**src/rtl/vstore_stream_arbiter_if.sv**
```systemverilog
// Store-stream bundle between the ALU slots, the arbiter and the store AXI wrapper.
interface vstore_stream_arbiter_if #(
  parameter int unsigned SLOT_COUNT = 2,
  parameter int unsigned DATA_WIDTH = 32,
  parameter int unsigned FIFO_DEPTH = 4
);
  localparam int unsigned BE_W   = DATA_WIDTH / 8;
  localparam int unsigned SLOT_W = $clog2(SLOT_COUNT) + 1;
  localparam int unsigned CNT_W  = $clog2(FIFO_DEPTH) + 1;

  logic                                  flush;
  logic [SLOT_COUNT-1:0]                 slot_valid;
  logic [SLOT_COUNT-1:0]                 slot_start;
  logic [SLOT_COUNT-1:0]                 slot_end;
  logic [SLOT_COUNT-1:0][DATA_WIDTH-1:0] slot_data;
  logic [SLOT_COUNT-1:0][BE_W-1:0]       slot_be;
  logic [SLOT_COUNT-1:0]                 slot_ready;
  logic                                  out_valid;
  logic                                  out_ready;
  logic [DATA_WIDTH-1:0]                 out_data;
  logic [BE_W-1:0]                       out_be;
  logic                                  out_start;
  logic                                  out_end;
  logic [SLOT_W-1:0]                     out_slot;
  logic                                  burst_active;
  logic [CNT_W-1:0]                      fifo_count;
  logic                                  protocol_err;

  // Producer side: slots, flush control and the downstream consumer.
  modport master (
    output flush, slot_valid, slot_start, slot_end, slot_data, slot_be, out_ready,
    input  slot_ready, out_valid, out_data, out_be, out_start, out_end, out_slot,
           burst_active, fifo_count, protocol_err
  );

  // Arbiter side.
  modport slave (
    input  flush, slot_valid, slot_start, slot_end, slot_data, slot_be, out_ready,
    output slot_ready, out_valid, out_data, out_be, out_start, out_end, out_slot,
           burst_active, fifo_count, protocol_err
  );
endinterface

```
**src/rtl/vstore_stream_arbiter.sv**
```systemverilog
// N-slot vector-store stream arbiter: burst-locked grant, FWFT output FIFO,
// per-slot backpressure, fixed-priority or round-robin selection.
module vstore_stream_arbiter #(
  parameter int unsigned SLOT_COUNT = 2,
  parameter int unsigned DATA_WIDTH = 32,
  parameter int unsigned FIFO_DEPTH = 4,
  parameter int unsigned ARB_MODE   = 0
) (
  input  logic                   clk,
  input  logic                   rst,
  vstore_stream_arbiter_if.slave bus
);
  localparam int unsigned BE_W   = DATA_WIDTH / 8;
  localparam int unsigned SLOT_W = $clog2(SLOT_COUNT) + 1;
  localparam int unsigned CNT_W  = $clog2(FIFO_DEPTH) + 1;
  localparam int unsigned PTR_W  = $clog2(FIFO_DEPTH);
  localparam int unsigned IDX_W  = (SLOT_COUNT > 1) ? $clog2(SLOT_COUNT) : 1;

  typedef enum logic {IDLE, LOCKED} state_t;

  typedef struct packed {
    logic [SLOT_W-1:0]     slot;
    logic                  first;
    logic                  last;
    logic [BE_W-1:0]       be;
    logic [DATA_WIDTH-1:0] data;
  } beat_t;

  state_t             state_q, state_d;
  logic [IDX_W-1:0]   grant_q, grant_d;
  logic [IDX_W-1:0]   rr_q, rr_d;
  logic               err_q, err_d;
  logic [PTR_W-1:0]   wr_q, wr_d;
  logic [PTR_W-1:0]   rd_q, rd_d;
  logic [CNT_W-1:0]   cnt_q, cnt_d;
  beat_t              mem_q [FIFO_DEPTH];
  beat_t              mem_d [FIFO_DEPTH];

  logic [SLOT_COUNT-1:0] cand_c;
  logic [SLOT_COUNT-1:0] ready_c;
  logic [IDX_W-1:0]      win_c;
  logic [IDX_W-1:0]      sel_c;
  logic                  found_c;
  int                    rr_idx_c;
  logic                  full_c;
  logic                  push_c;
  logic                  pop_c;
  beat_t                 beat_c;
  beat_t                 head_c;

  function automatic logic [IDX_W-1:0] next_idx(input logic [IDX_W-1:0] x);
    if (int'(x) >= int'(SLOT_COUNT) - 1) next_idx = '0;
    else                                 next_idx = x + IDX_W'(1);
  endfunction

  assign full_c = (cnt_q == CNT_W'(FIFO_DEPTH));
  assign pop_c  = (cnt_q != '0) && bus.out_ready;
  assign head_c = mem_q[rd_q];

  // Pick the start-candidate winner for this cycle according to ARB_MODE.
  always_comb begin
    cand_c   = bus.slot_valid & bus.slot_start;
    win_c    = '0;
    found_c  = 1'b0;
    rr_idx_c = 0;
    if (ARB_MODE == 0) begin
      for (int i = 0; i < int'(SLOT_COUNT); i++) begin
        if (cand_c[i]) win_c = IDX_W'(i);
      end
    end else begin
      for (int k = 0; k < int'(SLOT_COUNT); k++) begin
        rr_idx_c = (int'(rr_q) + k) % int'(SLOT_COUNT);
        if (!found_c && cand_c[rr_idx_c]) begin
          win_c   = IDX_W'(rr_idx_c);
          found_c = 1'b1;
        end
      end
    end
  end

  // Beat presented by the currently selected slot.
  always_comb begin
    sel_c       = (state_q == IDLE) ? win_c : grant_q;
    beat_c.slot  = SLOT_W'(sel_c);
    beat_c.first = bus.slot_start[sel_c];
    beat_c.last  = bus.slot_end[sel_c];
    beat_c.be    = bus.slot_be[sel_c];
    beat_c.data  = bus.slot_data[sel_c];
  end

  // Grant FSM, per-slot ready, FIFO bookkeeping and flush override.
  always_comb begin
    state_d = state_q;
    grant_d = grant_q;
    rr_d    = rr_q;
    err_d   = err_q;
    ready_c = '0;
    push_c  = 1'b0;

    unique case (state_q)
      IDLE: begin
        if (|cand_c) begin
          if (!full_c) begin
            ready_c[win_c] = 1'b1;
            push_c         = 1'b1;
            if (bus.slot_end[win_c]) begin
              if (ARB_MODE == 1) rr_d = next_idx(win_c);
            end else begin
              state_d = LOCKED;
              grant_d = win_c;
            end
          end
        end else if (|bus.slot_valid) begin
          // Mid-burst beats with no open burst are swallowed and flagged.
          ready_c = bus.slot_valid;
          err_d   = 1'b1;
        end
      end
      LOCKED: begin
        if (!full_c) begin
          ready_c[grant_q] = 1'b1;
          if (bus.slot_valid[grant_q]) begin
            push_c = 1'b1;
            if (bus.slot_start[grant_q]) err_d = 1'b1;
            if (bus.slot_end[grant_q]) begin
              state_d = IDLE;
              if (ARB_MODE == 1) rr_d = next_idx(grant_q);
            end
          end
        end
      end
      default: state_d = IDLE;
    endcase

    wr_d  = wr_q + PTR_W'(push_c);
    rd_d  = rd_q + PTR_W'(pop_c);
    mem_d = mem_q;
    if (push_c) mem_d[wr_q] = beat_c;
    unique case ({push_c, pop_c})
      2'b10:   cnt_d = cnt_q + CNT_W'(1);
      2'b01:   cnt_d = cnt_q - CNT_W'(1);
      default: cnt_d = cnt_q;
    endcase

    if (bus.flush) begin
      state_d = IDLE;
      grant_d = '0;
      rr_d    = '0;
      err_d   = 1'b0;
      wr_d    = '0;
      rd_d    = '0;
      cnt_d   = '0;
    end
  end

  // Control registers with asynchronous clear.
  always_ff @(posedge clk or posedge rst) begin
    if (rst) begin
      state_q <= IDLE;
      grant_q <= '0;
      rr_q    <= '0;
      err_q   <= 1'b0;
      wr_q    <= '0;
      rd_q    <= '0;
      cnt_q   <= '0;
    end else begin
      state_q <= state_d;
      grant_q <= grant_d;
      rr_q    <= rr_d;
      err_q   <= err_d;
      wr_q    <= wr_d;
      rd_q    <= rd_d;
      cnt_q   <= cnt_d;
    end
  end

  // FIFO storage; contents are masked at the output whenever empty.
  always_ff @(posedge clk) begin
    mem_q <= mem_d;
  end

  assign bus.slot_ready   = ready_c;
  assign bus.out_valid    = (cnt_q != '0);
  assign bus.out_data     = bus.out_valid ? head_c.data  : '0;
  assign bus.out_be       = bus.out_valid ? head_c.be    : '0;
  assign bus.out_start    = bus.out_valid & head_c.first;
  assign bus.out_end      = bus.out_valid & head_c.last;
  assign bus.out_slot     = bus.out_valid ? head_c.slot  : '0;
  assign bus.burst_active = (state_q == LOCKED);
  assign bus.fifo_count   = cnt_q;
  assign bus.protocol_err = err_q;
endmodule

```
**src/flat_wrapper.sv**
```systemverilog
// flat-port wrapper written by rule: the top's interface ports become plain ports
module vstore_stream_arbiter_flat 
#(
  parameter int unsigned SLOT_COUNT = 2,
  parameter int unsigned DATA_WIDTH = 32,
  parameter int unsigned FIFO_DEPTH = 4,
  parameter int unsigned ARB_MODE   = 0
)
  (clk, rst, bus_flush, bus_slot_valid, bus_slot_start, bus_slot_end, bus_slot_data, bus_slot_be, bus_out_ready, bus_slot_ready, bus_out_valid, bus_out_data, bus_out_be, bus_out_start, bus_out_end, bus_out_slot, bus_burst_active, bus_fifo_count, bus_protocol_err);
  vstore_stream_arbiter_if #(.SLOT_COUNT(SLOT_COUNT), .DATA_WIDTH(DATA_WIDTH), .FIFO_DEPTH(FIFO_DEPTH)) bus_i ();
  input  logic clk;
  input  logic rst;
  input wire logic [$bits(bus_i.flush)-1:0] bus_flush;
  input wire logic [$bits(bus_i.slot_valid)-1:0] bus_slot_valid;
  input wire logic [$bits(bus_i.slot_start)-1:0] bus_slot_start;
  input wire logic [$bits(bus_i.slot_end)-1:0] bus_slot_end;
  input wire logic [$bits(bus_i.slot_data)-1:0] bus_slot_data;
  input wire logic [$bits(bus_i.slot_be)-1:0] bus_slot_be;
  input wire logic [$bits(bus_i.out_ready)-1:0] bus_out_ready;
  output wire logic [$bits(bus_i.slot_ready)-1:0] bus_slot_ready;
  output wire logic [$bits(bus_i.out_valid)-1:0] bus_out_valid;
  output wire logic [$bits(bus_i.out_data)-1:0] bus_out_data;
  output wire logic [$bits(bus_i.out_be)-1:0] bus_out_be;
  output wire logic [$bits(bus_i.out_start)-1:0] bus_out_start;
  output wire logic [$bits(bus_i.out_end)-1:0] bus_out_end;
  output wire logic [$bits(bus_i.out_slot)-1:0] bus_out_slot;
  output wire logic [$bits(bus_i.burst_active)-1:0] bus_burst_active;
  output wire logic [$bits(bus_i.fifo_count)-1:0] bus_fifo_count;
  output wire logic [$bits(bus_i.protocol_err)-1:0] bus_protocol_err;
  assign bus_i.flush = bus_flush;
  assign bus_i.slot_valid = bus_slot_valid;
  assign bus_i.slot_start = bus_slot_start;
  assign bus_i.slot_end = bus_slot_end;
  assign bus_i.slot_data = bus_slot_data;
  assign bus_i.slot_be = bus_slot_be;
  assign bus_i.out_ready = bus_out_ready;
  assign bus_slot_ready = bus_i.slot_ready;
  assign bus_out_valid = bus_i.out_valid;
  assign bus_out_data = bus_i.out_data;
  assign bus_out_be = bus_i.out_be;
  assign bus_out_start = bus_i.out_start;
  assign bus_out_end = bus_i.out_end;
  assign bus_out_slot = bus_i.out_slot;
  assign bus_burst_active = bus_i.burst_active;
  assign bus_fifo_count = bus_i.fifo_count;
  assign bus_protocol_err = bus_i.protocol_err;
  vstore_stream_arbiter #(.SLOT_COUNT(SLOT_COUNT), .DATA_WIDTH(DATA_WIDTH), .FIFO_DEPTH(FIFO_DEPTH), .ARB_MODE(ARB_MODE)) u_core (.clk(clk), .rst(rst), .bus(bus_i));
endmodule
```
**config.mk**
```make
export PLATFORM = asap7
export DESIGN_NAME = vstore_stream_arbiter_flat
export DESIGN_NICKNAME = d
export VERILOG_FILES = /design/src/rtl/vstore_stream_arbiter_if.sv /design/src/rtl/vstore_stream_arbiter.sv /design/src/flat_wrapper.sv
export SDC_FILE = /design/constraint.sdc
export NUM_CORES = 1
export LEC_CHECK = 0
export BUFFER_PORTS_ARGS = -buffer_cell BUFx2_ASAP7_75t_R
export CAP_MARGIN = 20
export CORE_ASPECT_RATIO = 0.8
export CORE_MARGIN = 1
export CORE_UTILIZATION = 45
export CORNER = BC
export CTS_BUF_LIST = BUFx8_ASAP7_75t_R
export DETAILED_ROUTE_END_ITERATION = 6
export MAX_ROUTING_LAYER = M5
export PLACE_DENSITY = 0.66
export SLEW_MARGIN = 5
export SYNTH_ARGS = -nofsm -noshare
export SYNTH_HDL_FRONTEND = slang
export SYNTH_SLANG_ARGS = --single-unit
```
**constraint.sdc**
```tcl
# times in ps, capacitances in fF
create_clock -name clk -period 240 [get_ports clk]
set_clock_uncertainty 10 [all_clocks]
set_input_delay 24 -clock clk [delete_from_list [all_inputs] [get_ports clk]]
set_output_delay 24 -clock clk [all_outputs]
set_load 2 [all_outputs]
```
==> results of run 1 <==
[layout make-up]
type	instances	area [um^2]
repair buffers	267	22.4
fillers	1440	127
tie cells	11	0.481
inverters	89	3.94
clock inverters	14	1.47
clock buffers	18	3.15
multi-input cells	654	66.9
flip-flops and latches	166	49.3
well taps	110	3.21
[worst max-delay path, stage by stage, from the launching register on]
cell and delay (ps):
DFFASRHQNx1 51, BUFx10 28, OA211x2 40, OA21x2 18, BUFx2 15
[cells in the final DEF, fill, tap and decap left out, drive strengths merged, types with 3 or more instances in the layout]
| cell | netlist | final |
|---|---|---|
| NOR2 | 4 | 4 |
| AO21 | 9 | 9 |
| AND3 | 8 | 8 |
| OR4 | 5 | 5 |
| DFFHQN | 156 | 156 |
| INV | 89 | 102 |
| AND2 | 84 | 84 |
| TIEHI | 1 | 10 |
| NOR3 | 3 | 3 |
| AND4 | 5 | 5 |
| BUF | 83 | 285 |
| AOI21 | 111 | 111 |
| OA21 | 163 | 163 |
| NAND2 | 166 | 166 |
| OA211 | 81 | 81 |
| DFFASRHQN | 10 | 10 |
| AO32 | 3 | 3 |
[power breakdown]
group / switching, mW / internal (mW) / total [mW] / leakage [nW]
sequential: 0.308 / 1.96 / 2.27 / 24.1
clock: 0.431 / 0.376 / 0.807 / 3.69
combinational: 0.912 / 1.12 / 2.03 / 71.0
[cells by family after synthesis]
kind of cell    Yosys count  synth area share [%]
compound gates          373                  32.3
xor+xnor                  2                 0.252
buf+inv                 172                  8.99
flops                   166                  38.7
other cells               2                0.0686
simple gates            279                  19.7
[layer usage]
layer | share of wire (%) | vias to the layer above | track usage (%)
M7 | 0 | - | -
M3 | 45 | 423 | 17.7
M4 | 7.7 | 76 | 2.37
M5 | 2.7 | 0 | 2.42
M2 | 45 | 5116 | 23.8
M6 | 0 | 0 | -
M1 | - | 3732 | -
[sequential cells by signal (all words and copies together) (netlist names)]
register,flops
u_core.bus.fifo_count,3
u_core.mem_q,156
u_core.wr_q,2
u_core.rd_q,2
u_core.grant_q,1
u_core.bus.protocol_err,1
u_core.bus.burst_active,1
[final timing paths]
check / slack (ps) / startpoint / to / depth (start not counted)
min in group asynchronous: 10 / rst / u_core.wr_q[1] / 6
hold reg to reg: 26 / u_core.mem_q[152] / u_core.mem_q[152] / 1
max in group asynchronous: 173 / rst / u_core.wr_q[0] / 7
setup reg to reg: 6 / u_core.grant_q / u_core.mem_q[96] / 8
setup / recovery: -10 / u_core.rd_q[1] / bus_out_data[8] / 4
hold / removal: 1 / bus_slot_data[33] / u_core.mem_q[1] / 5
[through the flow]
step	worst slack (ps)	std cells
floorplan	17.1	1003
global placement	16.9	1205
detailed placement	13.4	1205
CTS	-7.06	1324
global route	-15.8	1329
finish	-9.75	1329
[timing repair]
item	4_1_cts	5_1_grt
hold buffers	83	1
endpoints found under the hold margin	158	1
gates cloned	0	0
pin swaps	1	1
gates resized for setup	46	4
endpoints found under the setup margin	40	55
setup buffers	4	4
==> metrics.md, run 1 <==
| Metric | Value |
|---|---|
| Register area share after synthesis | `approximately two fifths` |
| Hold slack | `1.09 ps` |
| Die width | `20.8 um` |
| Worst skew pair latency | `approximately 49 ps` |
| Final setup fails | `34` |
| Root buf cell | `BUFx8` |
| IO Pins | `130` |
| Vias in the first global route | `8,451` |
| Die Area | `355 um^2` |
| Pins Over Slew Limit | `0` |
| Final WS setup | `-9.75 ps` |
| H-tree Lvls | `4` |
| CTS tree | `done` |
| Worst setup EP type | `output port` |
| Std cell rows | `55` |
| PortBufs | `roughly 130` |
| Synth area leaders | `DFFHQNx1 (36%), OA21x2 (13%), NAND2x1 (11%), AOI21x1 (10%), OA211x2 (7.4%)` |
| Pwr Density | `roughly 34,000 nW/um^2` |
| WL M2 | `about 1200 um` |
| Syn Area/Cell | `around 0.13 um^2` |
| Pin count of the biggest net entering global routing | `41` |
| Synth cell types | `36` |
| Actual slew at the worst max-slew pin | `a little over 60 ps` |
| Failing checks | `negative setup slack` |
| Fmax | `4.00 GHz` |
| Layout area overhead | `18.4%` |
| Crit Path Class | `reg2out` |
| WL final | `2750 um` |
| Total number of vias | `about 9,300` |
| Placer Congestion | `approximately 0.57` |
| Initial DRC count | `195` |
| Total Power | `between 5 and 6 mW` |
| Seq cells post-synth | `~170` |
| Initial Utilization | `between 40% and 50%` |
| Clk slew on worst S/H paths | `about 15 ps` |
| Largest area contributor in the netlist | `DFFHQNx1` |
| Antenna Nets Post-Route | `0` |
| # DRC | `0` |
| Synth Warn # | `1` |
| Worst VDD drop | `8020 uV` |
| Post-synth top cells | `NAND2x1 (164), OA21x2 (163), DFFHQNx1 (156)` |
| TritonRoute pass-1 iters | `3` |
| Clock Tree Buf Depth | `2` |
| Most frequent cell after synthesis | `NAND2x1` |
| Share of cells above drive strength 1 | `52.8%` |
| Prevailing post-synth register cell | `DFFHQNx1` |
| First-pass GRT wire length | `4260 um` |
| Worst Path Required | `around 210 ps` |
| Final core utilization | `a little over half` |
| Max-cap violations | `0` |
| Final instance area | `around 150 um^2` |
| Post-synthesis cell area | `about 130 um^2` |
| DP HPWL | `between 1500 and 2000 um` |
| Clk sinks | `~170` |
| Hold Crit Class | `in2reg` |
| Startpoint types | `register` |
| Top-area cell type share of the netlist area | `a little over a third` |
| # nets final | `1,288` |
| Chip Height | `approximately 17 um` |
| Hold Vio Cnt, Final | `0` |
| Post-placement cell area | `approximately 140 um^2` |
| Worst Path Max Fanout | `40` |
| Final worst-path cycle share | `104%` |
| Setup TNS | `-197 ps` |
| Pleak | `~99 nW` |
| Data arrival time of the worst path | `around 220 ps` |
| Crit path time final | `250 ps` |
| Unrepaired setup endpoints after global routing | `yes` |
| DR WL M4 | `212 um` |
| Instance count of the mapped netlist | `994` |
| Antenna fix cells | `0` |
| Fraction of registers with async set/reset | `about 6.0%` |
| WL per Instance | `between 2 and 2.5 um` |
| DR vias/cell | `between 7 and 8` |
| Total CTS buffers | `17` |
| Core area | `about 280 um^2` |
| Slew Limit Headroom | `80.9%` |
| Remaining global-route overflow | `0` |
| WL M3 | `between 1000 and 1500 um` |
| Status | `finished with violations` |
| GRT Total Usage | `between 10 and 15%` |
Note: power is estimated with default switching activity, not from simulation.
==> inputs of run 2 (changes only) <==
--- a/config.mk
+++ b/config.mk
@@ -5,7 +5,6 @@
 export SDC_FILE = /design/constraint.sdc
 export NUM_CORES = 1
 export LEC_CHECK = 0
-export BUFFER_PORTS_ARGS = -buffer_cell BUFx2_ASAP7_75t_R
 export CAP_MARGIN = 20
 export CORE_ASPECT_RATIO = 0.8
 export CORE_MARGIN = 1
@@ -13,8 +12,9 @@
 export CORNER = BC
 export CTS_BUF_LIST = BUFx8_ASAP7_75t_R
 export DETAILED_ROUTE_END_ITERATION = 6
+export DONT_BUFFER_PORTS = 1
 export MAX_ROUTING_LAYER = M5
-export PLACE_DENSITY = 0.66
+export REMOVE_ABC_BUFFERS = 1
 export SLEW_MARGIN = 5
 export SYNTH_ARGS = -nofsm -noshare
 export SYNTH_HDL_FRONTEND = slang
==> run 2 against run 1 <==
Against the previous run:
- the run now ends clean
- combinational power fell by 3%
- sequential power barely moved
- via count fell by 3.2%
- routed wire length rose by 4.3%
- largest power group unchanged
- die area did not move
- critical endpoint is now bus_out_data[26]
- utilization fell by 0.67 points
- highest routed layer unchanged
- non-clock buffer count fell by 49
- count of clock-buffer cells in the layout rose by 3
- global-route usage rose by 0.46 points
==> metrics.md, run 2 (synthesized netlist as in run 1, its figures left out) <==
| Metric | Value |
|---|---|
| Status | `finished, final reports clean` |
| Crit path to | `bus_out_data[26]` |
| Total CTS buffers | `17 (unchanged)` |
| Final worst-path cycle share | `100% (-4.1 points)` |
| DR vias/cell | `7.08 (+0.70%)` |
| Clk slew on worst S/H paths | `14 ps (about the same)` |
| PortBufs | `0 (-100%)` |
| WL M3 | `1360 um (+11%)` |
| Switching part of the total | `31.7% (-0.61 points)` |
| Hold Vio Cnt, Final | `0 (unchanged)` |
| Pwr Density | `33,900 nW/um^2 (+0.27%)` |
| Clk sinks | `166 (unchanged)` |
| Vias in the first global route | `8,249 (-2.4%)` |
| Final core utilization | `53.5% (-0.67 points)` |
| Reg-to-reg slack, setup | `6 ps (about the same)` |
| GRT Total Usage | `12.8% (+0.46 points)` |
| Root buf cell | `BUFx8` |
| Remaining global-route overflow | `0 (unchanged)` |
| DR WL M4 | `234 um (+10%)` |
| # DRC | `0 (unchanged)` |
| Max-cap violations | `0 (unchanged)` |
| Part of the power in the clock network | `15.8% (about the same)` |
| H-tree Lvls | `4 (unchanged)` |
| Worst Path Max Fanout | `27 (-33%)` |
| Flop pwr share | `45.2% (+0.8 points)` |
| Layout area overhead | `16.9%` |
| TritonRoute pass-1 iters | `4 (+1)` |
| Psw | `1.60 mW (-2.8%)` |
| IO Pins | `130 (unchanged)` |
| FF-to-FF End | `u_core.mem_q[33]` |
| Reg with most FFs | `u_core.mem_q` |
| Die width | `20.8 um (unchanged)` |
| Antenna Nets Post-Route | `0 (unchanged)` |
| # nets final | `1,239 (-3.8%)` |
| Critical path origin | `u_core.rd_q[0]` |
| Setup TNS | `0 ps (+197 ps)` |
| Internal power | `3.45 mW (about the same)` |
| WL per Instance | `2.25 um (+8.4%)` |
| Area of the multi-input gates | `67.3 um^2 (+0.61%)` |
| Worst Path Required | `206 ps (about the same)` |
| Antenna fix cells | `0 (unchanged)` |
| First-pass GRT wire length | `4340 um (+1.9%)` |
| Std cell rows | `55 (unchanged)` |
| Crit path time final | `240 ps (-9.78 ps)` |
| Crit Path Class | `reg2out` |
| Cells on worst reg2reg path | `9 (+1)` |
| RR Startpoint | `u_core.bus.burst_active` |
| Pins Over Slew Limit | `0 (unchanged)` |
| Data arrival time of the worst path | `206 ps (-10 ps)` |
| Final instance area | `149 um^2 (-1.2%)` |
| Fmax | `4.17 GHz (+4.1%)` |
| WL final | `2870 um (+4.3%)` |
| Commonest non-fill, non-tap cells in the layout | `OA21x2 (163), BUFx2 (157), DFFHQNx1 (156)` |
| Share of cells above drive strength 1 | `51.3% (-1.5 points)` |
| Clock Tree Buf Depth | `2 (unchanged)` |
| Initial DRC count | `175 (-10%)` |
| CTS tree | `done` |
| Chip Height | `17.1 um (unchanged)` |
| DP HPWL | `1690 um (-6.6%)` |
| Largest register FFs | `156 (unchanged)` |
| Die Area | `355 um^2 (unchanged)` |
| Pin count of the biggest net entering global routing | `55 (+34%)` |
| Hold Crit Class | `in2reg` |
| Total number of vias | `9,051 (-3.2%)` |
| Worst VDD drop | `8810 uV (+9.8%)` |
| Core area | `278 um^2 (unchanged)` |
| Combinational share of power | `39.0% (-0.8 points)` |
| Most common cell after layout, fill and taps aside | `OA21x2` |
| Actual slew at the worst max-slew pin | `81.6 ps (+20.4 ps)` |
| Startpoint types | `register` |
| Slew Limit Headroom | `74.5% (-6.4 points)` |
| Worst setup EP type | `output port` |
| Pleak | `102 nW (+3.5%)` |
| Worst skew pair latency | `49 ps (about the same)` |
| Seq. cell area | `49.3 um^2 (unchanged)` |
| Filler cells | `1,470 (+2.1%)` |
| WL M2 | `1200 um (-3.0%)` |
| Unrepaired setup endpoints after global routing | `yes` |
| Final setup fails | `0 (-100%)` |
| Uppermost routed layer | `M5` |
| Placer Congestion | `0.561 (-2.2%)` |
| Post-placement cell area | `128 um^2 (-7.2%)` |
| Initial Utilization | `45.8% (unchanged)` |
-- run 2: worst max-delay path: stages (launching register included) --
cell and delay, ps:
DFFASRHQNx1 46, BUFx6f 21, BUFx16f 17, NAND2x2 17, OA211x2 21, OA21x2 18
-- run 2: how the worst min path moves through the flow --
stage / from / end / slack, ps / cells past startpoint
global placement: bus_flush / u_core.bus.fifo_count[0] / 11 / 1
floorplan: bus_flush / u_core.bus.fifo_count[0] / 8 / 1
finish: bus_slot_data[50] / u_core.mem_q[18] / 2 / 5
CTS: bus_slot_data[6] / u_core.mem_q[86] / 0.2 / 5
detailed placement: bus_flush / u_core.bus.fifo_count[0] / 11 / 1
global route: bus_slot_end[0] / u_core.mem_q[156] / 0.1 / 3
-- run 2: power groups by stage --
| stage | Combinational [mW] | Clock, mW | Sequential (mW) |
|---|---|---|---|
| floorplan | 1.61 | 0 | 2.35 |
| global placement | 1.76 | 0 | 2.31 |
| detailed placement | 1.77 | 0 | 2.31 |
| CTS | 1.89 | 0.810 | 2.27 |
| global route | 2.07 | 0.841 | 2.31 |
| finish | 1.97 | 0.800 | 2.28 |
-- run 2: stage by stage --
stage | setup slack, ps | hold slack, ps | instances | power (mW)
floorplan | -275 | 8.03 | 920 | 3.96
global placement | 21.0 | 10.7 | 1064 | 4.07
detailed placement | 19.6 | 10.6 | 1064 | 4.08
CTS | -0.198 | 0.176 | 1259 | 4.98
global route | -5.87 | 0.134 | 1278 | 5.22
finish | 0.0280 | 2.38 | 1278 | 5.05
-- run 2: final cells by class --
class / instances / share of cell area, %
tie cells: 11 / 0.323
repair buffers: 218 / 13.7
well taps: 110 / 2.15
multi-input cells: 654 / 45.2
clock buffers: 21 / 2.47
flip-flops and latches: 166 / 33.1
clock inverters: 9 / 0.450
inverters: 89 / 2.64
-- run 2: metal layers --
layer | track usage [%] | vias up
M1 | - | 3633
M2 | 22.9 | 4961
M3 | 19.5 | 375
M4 | 3.29 | 82
M5 | 2.22 | 0
M6 | - | 0
M7 | - | -
-- run 2: repair_timing --
action,4_1_cts,5_1_grt
pin swaps,0,28
gates cloned,4,6
hold endpoints to repair,172,0
resized for setup,11,24
setup endpoints to repair,37,43
setup buffers,4,13
hold buffers,157,0
==> inputs of run 3 (changes only) <==
==> constraint.sdc (replaced) <==
# times in ps, capacitances in fF
create_clock -name clk -period 220 [get_ports clk]
set_clock_uncertainty 10 [all_clocks]
set_input_delay 22 -clock clk [delete_from_list [all_inputs] [get_ports clk]]
set_output_delay 22 -clock clk [all_outputs]
set_load 2 [all_outputs]
==> run 3 against run 2 <==
Against the previous run:
- the flow now finishes with violations (negative setup slack)
- non-clock buffer count is 45 higher
- global-route usage up 0.64 points
- utilization grew 1.7 points
- setup slack got worse by 17 ps
- routed wire length up 5.2%
- flip-flop and latch count unchanged
- via count up 3.7%
- critical path depth unchanged
- final cell count up 3.7%
- final area grew 3.2%
- critical path type unchanged
- largest power group unchanged
==> metrics.md, run 3 (synthesized netlist as in run 1, its figures left out) <==
| Metric | Value |
|---|---|
| Hold Vio Cnt, Final | `0 (unchanged)` |
| Most common cell after layout, fill and taps aside | `BUFx2` |
| Vias in the first global route | `8,614 (+4.4%)` |
| Largest register FFs | `156 (unchanged)` |
| GRT Total Usage | `13.4% (+0.64 points)` |
| Antenna fix cells | `0 (unchanged)` |
| Internal power | `3.80 mW (+10%)` |
| Pleak | `106 nW (+3.9%)` |
| Part of the power in the clock network | `15.9% (about the same)` |
| Pin count of the biggest net entering global routing | `40 (-27%)` |
| Hold Crit Class | `in2reg` |
| Cells on worst reg2reg path | `7 (-2)` |
| Die Area | `355 um^2 (unchanged)` |
| Data arrival time of the worst path | `205 ps (about the same)` |
| Final setup fails | `60 (+60)` |
| TritonRoute pass-1 iters | `4 (unchanged)` |
| Filler cells | `1,440 (-2.0%)` |
| WL per Instance | `2.28 um (+1.4%)` |
| Core area | `278 um^2 (unchanged)` |
| Fmax | `4.23 GHz` |
| Hold slack | `0.368 ps (-2.01 ps)` |
| Total CTS buffers | `17 (unchanged)` |
| Initial DRC count | `144 (-18%)` |
| Actual slew at the worst max-slew pin | `55.4 ps (-26.2 ps)` |
| Min-Delay Endpoint | `u_core.mem_q[104]` |
| Reg-to-reg slack, setup | `-2 ps (-8 ps)` |
| DR vias/cell | `7.08 (about the same)` |
| Switching part of the total | `32.1% (+0.31 points)` |
| Failing checks | `negative setup slack` |
| Clock Tree Buf Depth | `2 (unchanged)` |
| # nets final | `1,284 (+3.6%)` |
| Slew Limit Headroom | `82.7% (+8.2 points)` |
| Worst skew pair latency | `50 ps (about the same)` |
| IO Pins | `130 (unchanged)` |
| Placer Congestion | `0.574 (+2.2%)` |
| Status | `finished with violations` |
| Chip Height | `17.1 um (unchanged)` |
| Startpoint types | `register` |
| WL final | `3020 um (+5.2%)` |
| Worst hold stages | `5 (unchanged)` |
| Post-placement cell area | `130 um^2 (+1.6%)` |
| Final worst-path cycle share | `107%` |
| # DRC | `0 (unchanged)` |
| Crit-path slowest cell | `DFFASRHQNx1` |
| Reg with most FFs | `u_core.mem_q` |
| Combinational share of power | `39.6% (+0.6 points)` |
| First-pass GRT wire length | `4560 um (+5.0%)` |
| Final non-filler cell total | `1,325 (+3.7%)` |
| Antenna Nets Post-Route | `0 (unchanged)` |
| Final instance area | `154 um^2 (+3.2%)` |
| Die width | `20.8 um (unchanged)` |
| FF-to-FF End | `u_core.mem_q[113]` |
| RR Startpoint | `u_core.bus.fifo_count[0]` |
| Crit path time final | `around 240 ps` |
| Worst setup EP type | `output port` |
| Std cell rows | `55 (unchanged)` |
| Initial Utilization | `45.8% (unchanged)` |
| Worst Hold Launch | `bus_slot_data[24]` |
| Crit-path cells | `BUFx6f > BUFx16f > NAND2x2 > OA211x2 > OA21x2` |
| Worst Path Required | `188 ps (-18 ps)` |
| Clk slew on worst S/H paths | `16 ps (+2 ps)` |
| Pins Over Slew Limit | `0 (unchanged)` |
| Max-cap violations | `0 (unchanged)` |
| PortBufs | `0 (unchanged)` |
| CTS tree | `done` |
| Root buf cell | `BUFx8` |
| Crit Path Class | `reg2out` |
| Total number of vias | `9,384 (+3.7%)` |
| Psw | `1.79 mW (+12%)` |
| Crit path buffers/inverters | `2 (unchanged)` |
| H-tree Lvls | `4 (unchanged)` |
| Critical path's top delay family | `flip-flops` |
| Worst VDD drop | `8790 uV (-0.25%)` |
| Clk sinks | `166 (unchanged)` |
| Max incr delay on CP | `53 ps (+6 ps)` |
| Unrepaired setup endpoints after global routing | `yes` |
| DP HPWL | `1790 um (+6.0%)` |
| Share of cells above drive strength 1 | `53.2% (+1.9 points)` |
| Placed Instances | `1,087 (+2.2%)` |
| Remaining global-route overflow | `0 (unchanged)` |
| Total Power | `5.59 mW (+11%)` |
| Final core utilization | `55.2% (+1.7 points)` |
| Final WS setup | `-16.5 ps (-16.5 ps)` |
| Commonest non-fill, non-tap cells in the layout | `BUFx2 (167), OA21x2 (163), NAND2x1 (157)` |
| Layout area overhead | `20.6%` |
| Worst Path Max Fanout | `7 (-74%)` |
| Pwr Density | `36,300 nW/um^2 (+7.2%)` |
| Flop pwr share | `44.4% (-0.8 points)` |
==> run 3: cell types whose count changed in the layout (fill, tap and decap cells not counted), sizes merged <==
cell  before  now
INV       98  101
BUF      239  283
==> run 3: per-stage QoR <==
stage          setup slack, ps  TNS [ps]
4_1_cts                  -17.7      -584
3_5_place_dp              3.86         0
3_3_place_gp              7.44         0
6_report                 -16.5      -570
2_1_floorplan             -295    -33100
5_1_grt                  -23.7     -1010
==> run 3: area by class of cell <==
cell class                 count  area [um^2]  share of cell area (%)
tap                          110         3.21                    2.09
clock buffer                  20         3.50                    2.28
timing repair buffer         263         25.1                    16.3
tie                           11        0.481                   0.313
clock inverter                12        0.962                   0.626
multi-input combinational    654         67.3                    43.8
sequential                   166         49.3                    32.1
inverter                      89         3.92                    2.55
==> run 3: power by group through the flow <==
stage	combinational (mW)	sequential, mW	clock (mW)
after floorplan	1.75	2.56	0
after global placement	1.95	2.52	0
after detailed placement	1.96	2.52	0
after CTS	2.19	2.48	0.898
after global routing	2.33	2.51	0.928
final	2.21	2.48	0.891
==> run 3: routing by layer <==
layer | up-vias | global-route usage [%] | wire length, um
M4 | 78 | 3.03 | 254
M1 | 3724 | - | -
M3 | 425 | 20.2 | 1400
M7 | - | - | 0
M2 | 5157 | 24.6 | 1290
M5 | 0 | 2.46 | 82
M6 | 0 | - | 0
==> run 3: repair_timing <==
item                                   CTS  global route
endpoints found under the hold margin  174             0
setup endpoints to repair               41            89
resized for setup                       29            17
hold buffers                           166             0
pin swaps                               10            19
gates cloned                            14             5
setup buffers                            6            17
==> run 3: worst register-to-register path, stage by stage, from the launching register on <==
cell         delay (ps)
DFFASRHQNx1          44
BUFx6f               19
AND2x4               19
AOI22x1              16
BUFx3                17
AND4x2               36
BUFx6f               24
OA21x2               27
==> run 3: how the worst max path moves through the flow <==
| stage | start | to | slack (ps) | depth (start not counted) |
|---|---|---|---|---|
| 5_1_grt | u_core.rd_q[0] | bus_out_slot[0] | -24 | 5 |
| 2_1_floorplan | u_core.rd_q[0] | u_core.rd_q[1] | -295 | 3 |
| 3_5_place_dp | u_core.grant_q | u_core.mem_q[26] | 4 | 5 |
| 6_report | u_core.rd_q[0] | bus_out_data[5] | -16 | 5 |
| 3_3_place_gp | u_core.bus.burst_active | u_core.mem_q[52] | 7 | 5 |
| 4_1_cts | u_core.rd_q[0] | bus_out_data[13] | -18 | 5 |
